[src/rtl/ask_demod_if.sv]
// ask_demod_if: sample stream in, recovered bit stream out.
// The master drives samples and observes decisions; the demodulator takes the slave modport.
interface ask_demod_if;
    logic       sample_en;
    logic [9:0] ask_code_sin_in;
    logic       m_ser_code_out;
    logic       bit_valid;
    logic       carrier_det;

    modport master (
        output sample_en,
        output ask_code_sin_in,
        input  m_ser_code_out,
        input  bit_valid,
        input  carrier_det
    );

    modport slave (
        input  sample_en,
        input  ask_code_sin_in,
        output m_ser_code_out,
        output bit_valid,
        output carrier_det
    );
endinterface

[src/rtl/ask_demod.sv]
// ask_demod: non-coherent on/off-keyed demodulator.
// Integrates the sample stream over each bit window and slices against a threshold.
// Bit timing is taken from the first sample above DETECT_LEVEL; IDLE_BITS zeros in a row
// drop back to acquisition.
// Optional macro ASK_DEMOD_CNT_EN: count above-level samples instead of summing amplitude.
module ask_demod #(
    parameter int unsigned SPB          = 64,
    parameter int unsigned DETECT_LEVEL = 64,
    parameter int unsigned SUM_THRESH   = 8192,
    parameter int unsigned IDLE_BITS    = 8
) (
    input  logic       i_clk,
    input  logic       i_rst_n,
    ask_demod_if.slave bus
);

`ifdef ASK_DEMOD_CNT_EN
    localparam int unsigned ACC_W = $clog2(SPB) + 1;
    localparam logic [ACC_W-1:0] THRESH = ACC_W'(SPB / 4);
`else
    localparam int unsigned ACC_W = 10 + $clog2(SPB);
    localparam logic [ACC_W-1:0] THRESH = ACC_W'(SUM_THRESH);
`endif
    localparam int unsigned CNT_W  = $clog2(SPB);
    localparam int unsigned ZRUN_W = $clog2(IDLE_BITS + 1);

    localparam logic [9:0]        DET_LVL  = 10'(DETECT_LEVEL);
    localparam logic [CNT_W-1:0]  CNT_LAST = CNT_W'(SPB - 1);
    localparam logic [ZRUN_W-1:0] ZRUN_MAX = ZRUN_W'(IDLE_BITS);

    typedef enum logic {StIdle, StTrack} state_t;

    state_t              r_state, w_state_nxt;
    logic [ACC_W-1:0]    r_acc, w_acc_nxt;
    logic [CNT_W-1:0]    r_cnt, w_cnt_nxt;
    logic [ZRUN_W-1:0]   r_zrun, w_zrun_nxt;
    logic                r_code, w_code_nxt;
    logic                r_valid, w_valid_nxt;

    logic                w_det;
    logic [ACC_W-1:0]    w_inc;
    logic [ACC_W-1:0]    w_sum;
    logic                w_bit;
    logic [ZRUN_W-1:0]   w_zrun_inc;

    assign w_det = bus.ask_code_sin_in > DET_LVL;

`ifdef ASK_DEMOD_CNT_EN
    assign w_inc = {{(ACC_W-1){1'b0}}, w_det};
`else
    assign w_inc = ACC_W'(bus.ask_code_sin_in);
`endif

    // Window total including the sample being consumed now; only meaningful at window end.
    assign w_sum      = r_acc + w_inc;
    assign w_bit      = w_sum > THRESH;
    assign w_zrun_inc = (r_zrun == ZRUN_MAX) ? r_zrun : r_zrun + ZRUN_W'(1);

    // Next-state logic: acquisition, window integration and bit decision.
    always_comb begin
        w_state_nxt = r_state;
        w_acc_nxt   = r_acc;
        w_cnt_nxt   = r_cnt;
        w_zrun_nxt  = r_zrun;
        w_code_nxt  = r_code;
        w_valid_nxt = 1'b0;
        unique case (r_state)
            StIdle: begin
                w_acc_nxt  = '0;
                w_cnt_nxt  = '0;
                w_zrun_nxt = '0;
                if (bus.sample_en && w_det) begin
                    // Detecting sample is window sample 0.
                    w_state_nxt = StTrack;
                    w_acc_nxt   = w_inc;
                    w_cnt_nxt   = CNT_W'(1);
                end
            end
            StTrack: begin
                if (bus.sample_en) begin
                    if (r_cnt != CNT_LAST) begin
                        w_acc_nxt = w_sum;
                        w_cnt_nxt = r_cnt + CNT_W'(1);
                    end else begin
                        w_code_nxt  = w_bit;
                        w_valid_nxt = 1'b1;
                        w_acc_nxt   = '0;
                        w_cnt_nxt   = '0;
                        if (w_bit) begin
                            w_zrun_nxt = '0;
                        end else if (w_zrun_inc >= ZRUN_MAX) begin
                            w_state_nxt = StIdle;
                            w_zrun_nxt  = '0;
                        end else begin
                            w_zrun_nxt = w_zrun_inc;
                        end
                    end
                end
            end
            default: w_state_nxt = StIdle;
        endcase
    end

    // State registers with synchronous active-low reset.
    always_ff @(posedge i_clk) begin
        if (!i_rst_n) begin
            r_state <= StIdle;
            r_acc   <= '0;
            r_cnt   <= '0;
            r_zrun  <= '0;
            r_code  <= 1'b0;
            r_valid <= 1'b0;
        end else begin
            r_state <= w_state_nxt;
            r_acc   <= w_acc_nxt;
            r_cnt   <= w_cnt_nxt;
            r_zrun  <= w_zrun_nxt;
            r_code  <= w_code_nxt;
            r_valid <= w_valid_nxt;
        end
    end

    assign bus.m_ser_code_out = r_code;
    assign bus.bit_valid      = r_valid;
    assign bus.carrier_det    = (r_state == StTrack);

endmodule

[src/flat_wrapper.sv]
// flat-port wrapper written by rule: the top's interface ports become plain ports
module ask_demod_flat 
#(
    parameter int unsigned SPB          = 64,
    parameter int unsigned DETECT_LEVEL = 64,
    parameter int unsigned SUM_THRESH   = 8192,
    parameter int unsigned IDLE_BITS    = 8
)
  (i_clk, i_rst_n, bus_sample_en, bus_ask_code_sin_in, bus_m_ser_code_out, bus_bit_valid, bus_carrier_det);
  ask_demod_if bus_i ();
  input  logic i_clk;
  input  logic i_rst_n;
  input wire logic [$bits(bus_i.sample_en)-1:0] bus_sample_en;
  input wire logic [$bits(bus_i.ask_code_sin_in)-1:0] bus_ask_code_sin_in;
  output wire logic [$bits(bus_i.m_ser_code_out)-1:0] bus_m_ser_code_out;
  output wire logic [$bits(bus_i.bit_valid)-1:0] bus_bit_valid;
  output wire logic [$bits(bus_i.carrier_det)-1:0] bus_carrier_det;
  assign bus_i.sample_en = bus_sample_en;
  assign bus_i.ask_code_sin_in = bus_ask_code_sin_in;
  assign bus_m_ser_code_out = bus_i.m_ser_code_out;
  assign bus_bit_valid = bus_i.bit_valid;
  assign bus_carrier_det = bus_i.carrier_det;
  ask_demod #(.SPB(SPB), .DETECT_LEVEL(DETECT_LEVEL), .SUM_THRESH(SUM_THRESH), .IDLE_BITS(IDLE_BITS)) u_core (.i_clk(i_clk), .i_rst_n(i_rst_n), .bus(bus_i));
endmodule
[config.mk]
export PLATFORM = asap7
export DESIGN_NAME = ask_demod_flat
export DESIGN_NICKNAME = d
export VERILOG_FILES = /design/src/rtl/ask_demod_if.sv /design/src/rtl/ask_demod.sv /design/src/flat_wrapper.sv
export SDC_FILE = /design/constraint.sdc
export NUM_CORES = 1
export LEC_CHECK = 0
export ABC_CLOCK_PERIOD_IN_PS = 450
export BUFFER_PORTS_ARGS = -buffer_cell BUFx4_ASAP7_75t_R
export CORE_MARGIN = 2.5
export CORE_UTILIZATION = 30
export CORNER = TC
export CTS_CLUSTER_DIAMETER = 8
export DETAILED_ROUTE_END_ITERATION = 7
export SLEW_MARGIN = 10
export SYNTH_ARGS = -nofsm -noshare
export SYNTH_HDL_FRONTEND = slang
export SYNTH_SLANG_ARGS = --single-unit
[constraint.sdc]
# times in ps, capacitances in fF
create_clock -name i_clk -period 450 [get_ports i_clk]
set_input_delay 90 -clock i_clk [delete_from_list [all_inputs] [get_ports i_clk]]
set_output_delay 90 -clock i_clk [all_outputs]
set_load 5 [all_outputs]
Yosys cells after proc, flatten, opt, wreduce, memory -nomap -nowiden
Index checks and enable logic that the tools add are counted.
{"block": "totals", "word_cells": 43, "regBits": 29, "out_inout_bits": 3, "in_bits": 13}
{"block": "classes", "n_eq_ne": 4, "addsub": 3, "muxes": 21, "bitwise": 2, "order_cmp": 3, "reduce_logical": 4}
{"operator": "$mux W16", "count": 2}
{"operator": "$pmux W16 S2", "count": 1}
{"operator": "$mux W4", "count": 5}
{"operator": "$add A16 B10 Y16", "count": 1}
{"operator": "$gt A16 B14 Y1 const B", "count": 1}
{"operator": "$mux W6", "count": 2}
{"operator": "$pmux W6 S2", "count": 1}
{"operator": "$gt A10 B7 Y1 const B", "count": 1}
{"operator": "$mux W10", "count": 1}
{"operator": "$pmux W4 S2", "count": 1}
{"operator": "$mux W1", "count": 7}
{"operator": "$add A6 B1 Y6 const B", "count": 1}
{"operator": "$ne A6 B6 Y1 const B", "count": 1}
{"operator": "$reduce_and A3 Y1", "count": 2}
{"operator": "$add A4 B1 Y4 const B", "count": 1}
{"operator": "$eq A4 B4 Y1 const B", "count": 1}
{"operator": "$ge A4 B4 Y1 const B", "count": 1}
{"operator": "$ne A2 B2 Y1 const B", "count": 2}
{"operator": "$not A1 Y1", "count": 2}
{"operator": "$pmux W1 S2", "count": 1}
{"operator": "$reduce_and A2 Y1", "count": 1}
{"operator": "$logic_and A1 B1 Y1", "count": 1}

Depth between registers and ports, before layout
Gate-level depths: netlist of the first run.
{"block": "logic_depth", "ltp_word": 8, "mapped_depth": 14, "mapped_depth_nobuf": 14}

Worst setup path before layout of the first run
No wires, ideal clock.
{"block": "synth_path", "kind": "input to register", "startpoint": "in bus_ask_code_sin_in[0]", "endpoint": "reg u_core.r_state (netlist: u_core.bus.carrier_det)", "path_stages": 13, "arrival_time_ps": 461.9, "setup_time_ps": 5.8, "setup_slack_ps": -17.7, "path_cell_list": "NAND2x1 > FAx1 > OR2x2 > AO221x1 > AO21x1 > AO31x2 > XNOR2x2 > AND5x1 > AND5x1 > OA21x2 > NOR2x1 > OR5x1 > AO22x2"}
{"block": "synth_between", "elab_chain_len": 6, "word_cells_on_any_way": 9, "classes_between": "add/sub: 1; order compare: 2; mux: 5; reduce/logical: 1"}
{"item": "start, declared", "line_no": "flat_wrapper.sv:14", "text": "input wire logic [$bits(bus_i.ask_code_sin_in)-1:0] bus_ask_code_sin_in;"}
{"item": "$add A16 B10 Y16", "line_no": "ask_demod.sv:55", "text": "assign w_sum = r_acc + w_inc;"}
{"item": "$gt A16 B14 Y1", "line_no": "ask_demod.sv:56", "text": "assign w_bit = w_sum > THRESH;"}
{"item": "$mux W1", "line_no": "ask_demod.sv:89", "text": "if (w_bit) begin"}
{"item": "$mux W1", "line_no": "ask_demod.sv:81", "text": "if (r_cnt != CNT_LAST) begin"}
{"item": "$mux W1", "line_no": "ask_demod.sv:80", "text": "if (bus.sample_en) begin"}
{"item": "$pmux W1 S2 (*)", "line_no": "ask_demod.sv:67", "text": "unique case (r_state)"}
{"item": "end signal, assigned", "line_no": "ask_demod.sv:107", "text": "r_state <= StIdle;"}
{"item": "end signal, assigned", "line_no": "ask_demod.sv:114", "text": "r_state <= w_state_nxt;"}
{"item": "end, declared", "line_no": "ask_demod.sv:33", "text": "state_t r_state, w_state_nxt;"}
Mark *: on every way between the ends. The rest lies on a longest branch, timed or not.
A chain may end at the register's enable or synchronous reset.

Worst setup path in the final report of the first run
{"block": "layout_path", "startpoint": "reg u_core.r_acc[0]", "endpoint": "reg u_core.r_zrun[1]"}
{"block": "layout_between", "elab_chain_len": 6}
{"item": "start, declared", "line_no": "ask_demod.sv:34", "text": "logic [ACC_W-1:0] r_acc, w_acc_nxt;"}
{"item": "start signal, assigned", "line_no": "ask_demod.sv:115", "text": "r_acc <= w_acc_nxt;"}
{"item": "$add A16 B10 Y16", "line_no": "ask_demod.sv:55"}
{"item": "$gt A16 B14 Y1", "line_no": "ask_demod.sv:56"}
{"item": "$mux W4", "line_no": "ask_demod.sv:89"}
{"item": "$mux W4", "line_no": "ask_demod.sv:81"}
{"item": "$mux W4", "line_no": "ask_demod.sv:80"}
{"item": "$pmux W4 S2", "line_no": "ask_demod.sv:67"}
{"item": "end signal, assigned", "line_no": "ask_demod.sv:117", "text": "r_zrun <= w_zrun_nxt;"}
{"item": "end, declared", "line_no": "ask_demod.sv:36", "text": "logic [ZRUN_W-1:0] r_zrun, w_zrun_nxt;"}
Every way passes these cells. The select of a mux whose other input is x is not followed.

==> results of run 1 <==
-- flip-flops by register name, summed over array words and instances, names as in the netlist --
name / cells
u_core.bus.bit_valid: 1
u_core.r_cnt: 6
u_core.bus.m_ser_code_out: 1
u_core.r_acc: 16
u_core.bus.carrier_det: 1
u_core.r_zrun: 3
-- worst max-delay path: stages (launching register included) --
cell and delay, ps:
DFFHQNx1 66, INVx2 17, NAND2x2 11, FAx1 30
BUFx3 27, XOR2x2 29, AND2x2 21, OR4x2 46
NOR2x1 15, AND5x2 42, AND5x1 38, OA21x2 26
OA21x2 25, AND4x1 32, OR3x1 17
-- stage by stage --
stage	TNS, ps	utilization, %	hold slack [ps]	cells	cell area (um^2)
final	-10.5	36.9	61.1	366	37.6
after global routing	-57.8	36.9	61.2	366	37.6
after CTS	-5.52	36.7	61.2	366	37.4
after detailed placement	-184	36.3	65.6	361	37.0
after global placement	-161	36.3	66.8	361	37.0
after floorplan	-11.3	-	63.2	256	31.8
-- cell type report --
| cell class | count | area [um^2] |
|---|---|---|
| Fill cell | 514 | 64.4 |
| Multi-Input combinational cell | 193 | 21.9 |
| Sequential cell | 28 | 8.16 |
| Timing Repair Buffer | 41 | 3.81 |
| Tap cell | 74 | 2.16 |
| Inverter | 26 | 1.25 |
| Clock buffer | 3 | 0.219 |
| Clock inverter | 1 | 0.0729 |
-- power groups by stage --
stage	Combinational (W)	Sequential, W	Clock, W
after global routing	0.0000878	0.0000838	0.0000354
after detailed placement	0.0000828	0.0000867	0
final	0.0000838	0.0000833	0.0000328
after floorplan	0.0000631	0.0000855	0
after global placement	0.0000827	0.0000866	0
after CTS	0.0000830	0.0000834	0.0000337
-- cells by family after synthesis --
| group | count (synthesis) |
|---|---|
| AO/OA/AOI/OAI | 76 |
| XOR/XNOR | 20 |
| adder cells (fa/ha/maj) | 3 |
| buffers and inverters | 35 |
| flip-flops | 28 |
| AND/OR/NAND/NOR | 94 |
-- path summary, 6_finish.rpt --
| kind | endpoint | slack, ps | cells past startpoint |
|---|---|---|---|
| worst max-delay path | u_core.r_zrun[1]$_SDFFE_PN0P_ | -7 | 14 |
| worst min-delay path | u_core.bus.bit_valid$_SDFF_PN0_ | 61 | 2 |
| worst max register to register | u_core.r_zrun[1]$_SDFFE_PN0P_ | -7 | 14 |
| worst min register to register | u_core.r_cnt[4]$_SDFFE_PN0P_ | 64 | 2 |
-- synthesized netlist by cell type, drive strengths merged, types with 3 or more instances --
master and n:
AO21 16, NAND2 11, AND3 19, INV 26, OR3 14, AO32 4, DFFHQN 28, OA211 11
OA21 11, AO22 7, OAI21 3, BUF 9, AO211 3, NOR2 9, OR2 13, AO221 5
OAI22 4, XNOR2 15, AND4 3, AOI21 6, OR4 3, AND2 17, XOR2 5
-- metal layers --
metal	wire (um)	vias up
M6	0	0
M2	320	1372
M1	-	980
M7	0	-
M5	16	0
M4	52	12
M3	301	98
-- layout by cell type, fill, tap and decap left out, drive strengths merged, types with 3 or more instances in the layout --
master and count:
BUF 44, DFFHQN 28, INV 27, AND3 19, AND2 17, AO21 16
XNOR2 15, OR3 14, OR2 13, OA211 11, OA21 11, NAND2 11
NOR2 9, AO22 7, AOI21 6, AO221 5, XOR2 5, AO32 4
OAI22 4, AND4 3, AO211 3, OAI21 3, OR4 3
-- what timing repair did --
item,in CTS,in global routing
endpoints found under the setup margin,3,5
setup buffers,1,0
resized for setup,1,2
pin swaps,9,7
==> run metrics, run 1 <==
status finished, violations left; failing checks negative setup slack; 1st-iter DRT viols between 60 and 70; simple logic cell fraction of the synthesized area 26.9%; complex-gate fraction of the synthesized area between 20% and 30%; Crit Path Category flip-flop to flip-flop; top cell type's share of synthesized area between 20 and 30%; crit end category flip-flop; Port Buf Inserts 15; syn avg cell area roughly 0.12 um^2; routed len/inst roughly 1.9 um; clk_skew 7.19 ps; worst r2r src u_core.r_acc[0]$_SDFFE_PN0P_; min-delay worst type input pin to flip-flop; fmax about 2200 MHz; clock sink count 28; die area 234 um^2; Power, Total ~0.0002 W; vias in the first global route between 2000 and 2500; Routed Antenna Nets 0; HPWL Detailed between 500 and 600 um; crit-path max FO 3; Area growth syn-to-layout 18.5%; Cell Rows 37; final-report setup violation count 2; Post-Route WL just under 700 um; M4 Resource Use GR less than 1%; layout cell share with drive strength beyond 1 between 40 and 50%; grt M3 use roughly 6.4%; clock latency on the worst-skew pair about 55 ps; maximum clock path buffer count 2; Slew Limit Fails 0; H-tree levels 1; RSZ-0062 raised after global routing true; max_slew headroom between 60 and 70%; placer's final routability congestion estimate around 0.53; vias 2462; Die X-Extent 15.3 um; Congestion Overflow GR 0; async set-reset flop share out of synthesis 0%; final worst setup slack -7.31 ps; DRC errors left 0; Clk pwr share approximately 16%; sequential fraction of the synthesis area between 20% and 30%; Arr. time, crit path 501 ps; internal power 0.000131 W; Synth area leader DFFHQNx1; XOR/XNOR Fraction of Synth Area 10.4%; Sw Share 34.3%; initial cell density of the core slightly above 30%; leakage 32.6 nW; grt M2 use 9.20%; Die H around 15 um; Netlist Area Pre-Place around 32 um^2; Seq pwr share approximately two fifths; global-route wire length before repair roughly 1100 um; IO Count 16; Synthesized Nets 270; core area between 100 and 150 um^2; First-pass DRT Iterations 2; Cells after Synth about 260; top_reg_cell synth DFFHQNx1; post-route minimum period 457 ps; Pwr Density about 5300 nW/um^2; hold path start bus_sample_en; Sw Pwr between 0.00006 and 0.00007 W; Reg clk slew, reported paths 54 ps; crit path launch u_core.r_acc[0]$_SDFFE_PN0P_; Max Cap Viol 0; Seq cells post-synth 28; DP Worst Slack -46.3 ps; Comb power frac between 40% and 50%; Worst-Margin Slew 110 ps; largest family of logic cells by synthesized area compound AO/OA/AOI/OAI gates; Post-layout nets 307; Adder-Cell Fraction of Synth Area 1.47%; largest net degree at the start of global routing 21; Fin. Hold Viols 0; top area cells in the synthesized netlist DFFHQNx1 26%, AND3x1 5.2%, AND2x2 4.7%, XNOR2x2 4.6%, AO21x1 4.4%; Antenna Cells 0; WP data required roughly 490 ps; CTS tree built; Clock Tree Root BUFx2; # hold bufs at CTS 0; total track usage 3.60%; post-DR vias/cell ~6.7; VDD IR-drop max approximately 1300 uV; Worst setup SP type flip-flop; CTS buffer count 3; Final Cycle Share 102%; Cell variety after synth just over 40; gr busiest metal M2; Ys Warns 1
(Power assumes the default switching activity.)
==> inputs of run 2 (changes only) <==
--- a/config.mk
+++ b/config.mk
@@ -7,7 +7,7 @@
 export LEC_CHECK = 0
 export ABC_CLOCK_PERIOD_IN_PS = 450
 export BUFFER_PORTS_ARGS = -buffer_cell BUFx4_ASAP7_75t_R
-export CORE_MARGIN = 2.5
+export CORE_MARGIN = 1.5
 export CORE_UTILIZATION = 30
 export CORNER = TC
 export CTS_CLUSTER_DIAMETER = 8
==> run 2 against run 1 <==
The run now ends clean. Wire length down 8.1%. Count of clock-buffer cells in the layout did not move. First-iteration DRC count fell by 13%. Sequential share of layout area rose by 0.42 points. Maximum frequency is 1.8% higher. Critical path depth unchanged. Global-route usage rose by 0.73 points. Clock power down 2%. Utilization fell by 0.89 points. Largest cell class unchanged.
==> run metrics, run 2 (same netlist as run 1, synthesis figures left out) <==
status complete, no violations; Congestion Overflow GR 0 (unchanged); M2 wire length 273 um (-15%); crit-path leading delay family simple AND/OR/NAND/NOR gates; Cell Rows 37 (unchanged); Buf/Inv on CP 1 (-1); global-route wire length before repair 1030 um (-5.8%); crit end category flip-flop; hold endpoint u_core.r_cnt[4]$_SDFFE_PN0P_; maximum clock path buffer count 2 (unchanged); Finished Core Util 36.0% (-0.89 points); max reg flops 16 (unchanged); total track usage 4.32% (+0.73 points); Regs by FF count u_core.r_acc x16, u_core.r_cnt x6, u_core.r_zrun x3; final-report setup violation count 0 (-2); Die X-Extent 13.3 um (-13%); fmax 2230 MHz (+1.8%); Port Buf Inserts 15 (unchanged); routed len/inst 1.76 um (-6.6%); setup_tns 0 ps (+10.5 ps); placed insts 355 (-1.7%); Crit Path Category flip-flop to flip-flop; Max Cap Viol 0 (unchanged); # hold bufs at CTS 0 (unchanged); Post-layout nets 301 (-2.0%); Routed Antenna Nets 0 (unchanged); VDD IR-drop max 1370 uV (+5.7%); post-DR vias/cell 6.63 (-1.4%); Pwr Density 5330 nW/um^2 (+0.21%); Antenna Cells 0 (unchanged); initial cell density of the core 30.9% (-0.16 points); Fin. Hold Viols 0 (unchanged); vias in the first global route 2222 (+0.91%); Non-Filler Instances 360 (-1.6%); final worst setup slack 0.713 ps (+8.03 ps); DRC errors left 0 (unchanged); Hold WS 64.5 ps (+3.41 ps); core area 102 um^2 (+0.53%); M4 wire len 26 um (-50%); layout cell share with drive strength beyond 1 43.0% (-1.9 points); Top Metal Used M5; Die H 13.3 um (-13%); CP Cell Sequence INVx2, NAND2x2, FAx1, OR2x2, AO221x1, AO21x1, AO31x2, XNOR2x2, AND5x1, AND5x1, OA21x2, OA21x2, AND4x1, OR3x1; HPWL Detailed 479 um (-6.6%); DP Worst Slack -46.3 ps (+0.0305 ps); max_slew headroom 66.0% (+0.50 points); vias 2388 (-3.0%); RSZ-0062 raised after global routing true; Worst setup SP type flip-flop; Clock Tree Root BUFx2; Worst Hold Path Cells 2 (unchanged); clk_skew 5.86 ps (-1.33 ps); crit-path max FO 4 (+1); clock latency on the worst-skew pair 55 ps (about the same); First-pass DRT Iterations 3 (+1); Post-Route WL 634 um (-8.1%); most frequent cells in the layout 28 x DFFHQNx1, 21 x INVx1, 20 x BUFx3; leakage 31.7 nW (-2.9%); Worst R2R Setup Slack 0.7 ps (+8 ps); r2r endpoint u_core.r_zrun[1]$_SDFFE_PN0P_; FILL cells 484 (-5.8%); clock sink count 28 (unchanged); H-tree levels 1 (unchanged); largest net degree at the start of global routing 21 (unchanged); post-route minimum period 449 ps (-8.03 ps); Area growth syn-to-layout 16.2%; Arr. time, crit path 498 ps (-3 ps); hold path start u_core.r_cnt[4]$_SDFFE_PN0P_; Slew Limit Fails 0 (unchanged); slowest stage cell, crit path DFFHQNx1; Worst path max stage delay 67 ps (about the same); die area 176 um^2 (-24%); CTS tree built; 1st-iter DRT viols 53 (-13%); worst r2r src u_core.r_acc[0]$_SDFFE_PN0P_; commonest non-fill, non-tap cell in the layout DFFHQNx1; placer's final routability congestion estimate 0.532 (about the same); Final Cycle Share 99.8% (-1.8 points); Reg clk slew, reported paths 51 ps (-3 ps); Worst-Margin Slew 109 ps (-1.62 ps); M3 WL post-DR 321 um (+6.6%); IO Count 16 (unchanged); WP data required 499 ps (+5 ps); worst r2r path cells 14 (unchanged); Biggest register u_core.r_acc; min-delay worst type flip-flop to flip-flop; CTS buffer count 3 (unchanged)
==> run 2: cell count changes in the layout (fill, tap and decap cells not counted) <==
| cell | before | now |
|---|---|---|
| AND5x1 | 1 | 2 |
| BUFx3 | 26 | 20 |
| INVx1 | 20 | 21 |
| AND5x2 | 1 | 0 |
| INVx2 | 5 | 4 |
==> run 2: where the power goes <==
part	internal, W	switching, W	total, W
clock network	0.00000799	0.0000243	0.0000323
logic	0.0000434	0.0000374	0.0000808
registers	0.0000782	0.00000527	0.0000835
==> run 2: worst max path at each step <==
stage | from | endpoint | slack [ps] | cells past startpoint
CTS | u_core.r_acc[0]$_SDFFE_PN0P_ | u_core.r_zrun[1]$_SDFFE_PN0P_ | 0.9 | 14
floorplan | bus_ask_code_sin_in[0] | u_core.r_zrun[1]$_SDFFE_PN0P_ | -6 | 13
detailed placement | bus_ask_code_sin_in[0] | u_core.r_zrun[1]$_SDFFE_PN0P_ | -46 | 14
global placement | bus_ask_code_sin_in[0] | u_core.r_zrun[1]$_SDFFE_PN0P_ | -43 | 14
global route | u_core.r_acc[0]$_SDFFE_PN0P_ | u_core.r_zrun[1]$_SDFFE_PN0P_ | -13 | 14
finish | u_core.r_acc[0]$_SDFFE_PN0P_ | u_core.r_zrun[1]$_SDFFE_PN0P_ | 0.7 | 14
==> run 2: cell type report <==
class                           count  area [um^2]  share of cell area (%)
Sequential cell                    28         8.16                    22.2
Clock buffer                        3        0.219                   0.593
Inverter                           26         1.24                    3.36
Clock inverter                      1       0.0729                   0.198
Multi-Input combinational cell    193         21.7                    58.9
Tap cell                           74         2.16                    5.85
Timing Repair Buffer               35         3.28                    8.90
==> run 2: tightest hold or removal path, cell delays in order (launching register included) <==
cell and delay, ps:
DFFHQNx1 62, NAND2x1 10, AND3x1 16
==> run 2: per-stage QoR <==
stage	area [um^2]	power (W)
5_1_grt	36.9	0.000203
6_report	36.9	0.000197
2_1_floorplan	31.8	0.000149
4_1_cts	36.9	0.000198
3_5_place_dp	36.5	0.000167
3_3_place_gp	36.5	0.000167
==> run 2: layer usage <==
layer	global-route usage [%]	up-vias
M7	0	-
M1	-	968
M4	0.909	16
M2	10.0	1338
M6	0	0
M5	0.912	0
M3	8.97	66
==> run 2: repair_timing <==
action,CTS,global route
gates resized for setup,1,0
setup buffers,1,0
endpoints found under the setup margin,2,3
endpoints found under the hold margin,0,0
pin swaps,1,10
gates cloned,0,0
==> inputs of run 3 (changes only) <==
--- a/config.mk
+++ b/config.mk
@@ -5,7 +5,7 @@
 export SDC_FILE = /design/constraint.sdc
 export NUM_CORES = 1
 export LEC_CHECK = 0
-export ABC_CLOCK_PERIOD_IN_PS = 450
+export ABC_CLOCK_PERIOD_IN_PS = 400
 export BUFFER_PORTS_ARGS = -buffer_cell BUFx4_ASAP7_75t_R
 export CORE_MARGIN = 1.5
 export CORE_UTILIZATION = 30
==> constraint.sdc (replaced) <==
# times in ps, capacitances in fF
create_clock -name i_clk -period 400 [get_ports i_clk]
set_input_delay 80 -clock i_clk [delete_from_list [all_inputs] [get_ports i_clk]]
set_output_delay 80 -clock i_clk [all_outputs]
set_load 5 [all_outputs]
==> run 3 against run 2 <==
The run now ends with negative setup slack unresolved. Combinational power rose by 23%. Maximum frequency is 0.64% lower. Cell area up 5.4%. Critical path type unchanged. Largest cell class unchanged.
==> run metrics, run 3 (same netlist as run 1, synthesis figures left out) <==
status finished, violations left; failing checks negative setup slack; Finished Core Util 37.9% (+1.9 points); CP Cell Sequence INVx2, NAND2x2, FAx1, AND2x2, AO221x1, AO21x1, AO31x2, XNOR2x2, AND5x1, AND5x1, OA21x2, OA21x2, AND4x1, OR3x1; clock sink count 28 (unchanged); Worst-Margin Slew 108 ps (-0.919 ps); Pwr Density 5900 nW/um^2 (+11%); Fin. Hold Viols 0 (unchanged); 1st-iter DRT viols 29 (-45%); most frequent cells in the layout 41 x BUFx3, 28 x DFFHQNx1, 20 x INVx1; Worst setup SP type flip-flop; VDD IR-drop max 1640 uV (+20%); Regs by FF count u_core.r_acc x16, u_core.r_cnt x6, u_core.r_zrun x3; Die X-Extent 13.3 um (unchanged); DRC errors left 0 (unchanged); Reg clk slew, reported paths 53 ps (about the same); clock latency on the worst-skew pair 55 ps (about the same); post-DR vias/cell 6.68 (+0.67%); Area growth syn-to-layout 22.5%; maximum clock path buffer count 2 (unchanged); worst r2r path cells 14 (unchanged); Final Cycle Share 113% (+13 points); HPWL Detailed 503 um (+5.1%); crit end category flip-flop; CTS tree built; # hold bufs at CTS 0 (unchanged); core area 102 um^2 (unchanged); Cell Rows 37 (unchanged); die area 176 um^2 (unchanged); Placed Area 38.2 um^2 (+4.8%); Max Cap Viol 0 (unchanged); Post-layout nets 323 (+7.3%); final-report setup violation count 7 (+7); H-tree levels 1 (unchanged); Crit Path Category flip-flop to flip-flop; Port Buf Inserts 15 (unchanged); leakage 34.8 nW (+9.7%); fmax 2210 MHz (-0.64%); post-route cell area 38.9 um^2 (+5.4%); total track usage 4.60% (+0.27 points); slowest stage cell, crit path DFFHQNx1; vias in the first global route 2328 (+4.8%); Biggest register u_core.r_acc; Die H 13.3 um (unchanged); r2r endpoint u_core.r_zrun[1]$_SDFFE_PN0P_; Congestion Overflow GR 0 (unchanged); Routed Antenna Nets 0 (unchanged); max_slew headroom 66.3% (+0.29 points); hold path start bus_sample_en; initial cell density of the core 30.9% (unchanged); crit-path max FO 3 (-1); clk_skew 5.12 ps (-0.742 ps); Antenna Cells 0 (unchanged); vias 2551 (+6.8%); First-pass DRT Iterations 2 (-1); Buf/Inv on CP 1 (unchanged); WP data required 445 ps (-54 ps); worst r2r src u_core.r_acc[0]$_SDFFE_PN0P_; largest net degree at the start of global routing 21 (unchanged); Slew Limit Fails 0 (unchanged); routed len/inst 1.75 um (-0.71%); min-delay worst type input pin to flip-flop; max reg flops 16 (unchanged); crit path launch u_core.r_acc[0]$_SDFFE_PN0P_; Setup crit end u_core.r_zrun[1]$_SDFFE_PN0P_; Critical Path Stages 14 (unchanged); Clock Tree Root BUFx2; placer's final routability congestion estimate 0.524 (-1.4%); Post-Route WL 668 um (+5.4%); Worst path max stage delay 67 ps (about the same); crit-path leading delay family simple AND/OR/NAND/NOR gates; IO Count 16 (unchanged); Worst R2R Setup Slack -52 ps (-53 ps); Arr. time, crit path 497 ps (about the same); RSZ-0062 raised after global routing true; post-route minimum period 452 ps (+2.88 ps); final worst setup slack -52.2 ps (-52.9 ps); commonest non-fill, non-tap cell in the layout BUFx3; layout cell share with drive strength beyond 1 47.4% (+4.4 points); global-route wire length before repair 1090 um (+5.8%); CTS buffer count 3 (unchanged)
run 3: how the worst min path moves through the flow:
stage	slack, ps	endpoint	depth (start not counted)
2_1_floorplan	63	u_core.r_cnt[4]$_SDFFE_PN0P_	2
3_3_place_gp	67	u_core.r_cnt[4]$_SDFFE_PN0P_	2
3_5_place_dp	66	u_core.r_cnt[4]$_SDFFE_PN0P_	2
4_1_cts	51	u_core.bus.bit_valid$_SDFF_PN0_	2
5_1_grt	50	u_core.bus.bit_valid$_SDFF_PN0_	2
6_report	53	u_core.bus.bit_valid$_SDFF_PN0_	2
run 3: worst reg2reg max path: cells and delay by family (launching register included):
kind            cells  stage delay [ps]
fa+ha+maj           1               24
simple gates        6              165
flops               1               67
buf+inv             1               15
compound gates      5              140
xor+xnor            1               31
run 3: power breakdown:
group	switching, W	total [W]	internal [W]
sequential	0.00000505	0.0000931	0.0000880
combinational	0.0000444	0.0000995	0.0000551
clock	0.0000278	0.0000368	0.00000899
total	0.0000773	0.000229	0.000152
run 3: cell type report:
class	instances	area [um^2]
fillers	490	63.6
repair buffers	57	5.26
clock buffers	3	0.219
clock inverters	1	0.0729
multi-input cells	193	21.7
flip-flops and latches	28	8.16
well taps	74	2.16
inverters	26	1.25
run 3: what timing repair did:
action,in CTS,in global routing
pin swaps,6,9
setup endpoints to repair,6,7
resized for setup,0,1
setup buffers,0,4
hold endpoints to repair,0,0
run 3: metal layers:
| metal | global-route usage, % | wire [um] |
|---|---|---|
| M2 | 12.3 | 310 |
| M5 | 0.980 | 11 |
| M6 | 0 | 0 |
| M7 | 0 | 0 |
| M4 | 0.776 | 42 |
| M3 | 8.33 | 304 |
run 3: stage by stage:
stage	power (W)	std cells	setup TNS (ps)	hold WS (ps)	setup WS, ps
2_1_floorplan	0.000167	256	-176	63.2	-47.2
3_3_place_gp	0.000195	374	-448	66.8	-82.5
3_5_place_dp	0.000195	374	-489	66.0	-90.9
4_1_cts	0.000229	378	-213	51.5	-55.6
5_1_grt	0.000237	382	-331	49.5	-62.6
6_report	0.000229	382	-257	52.8	-52.2
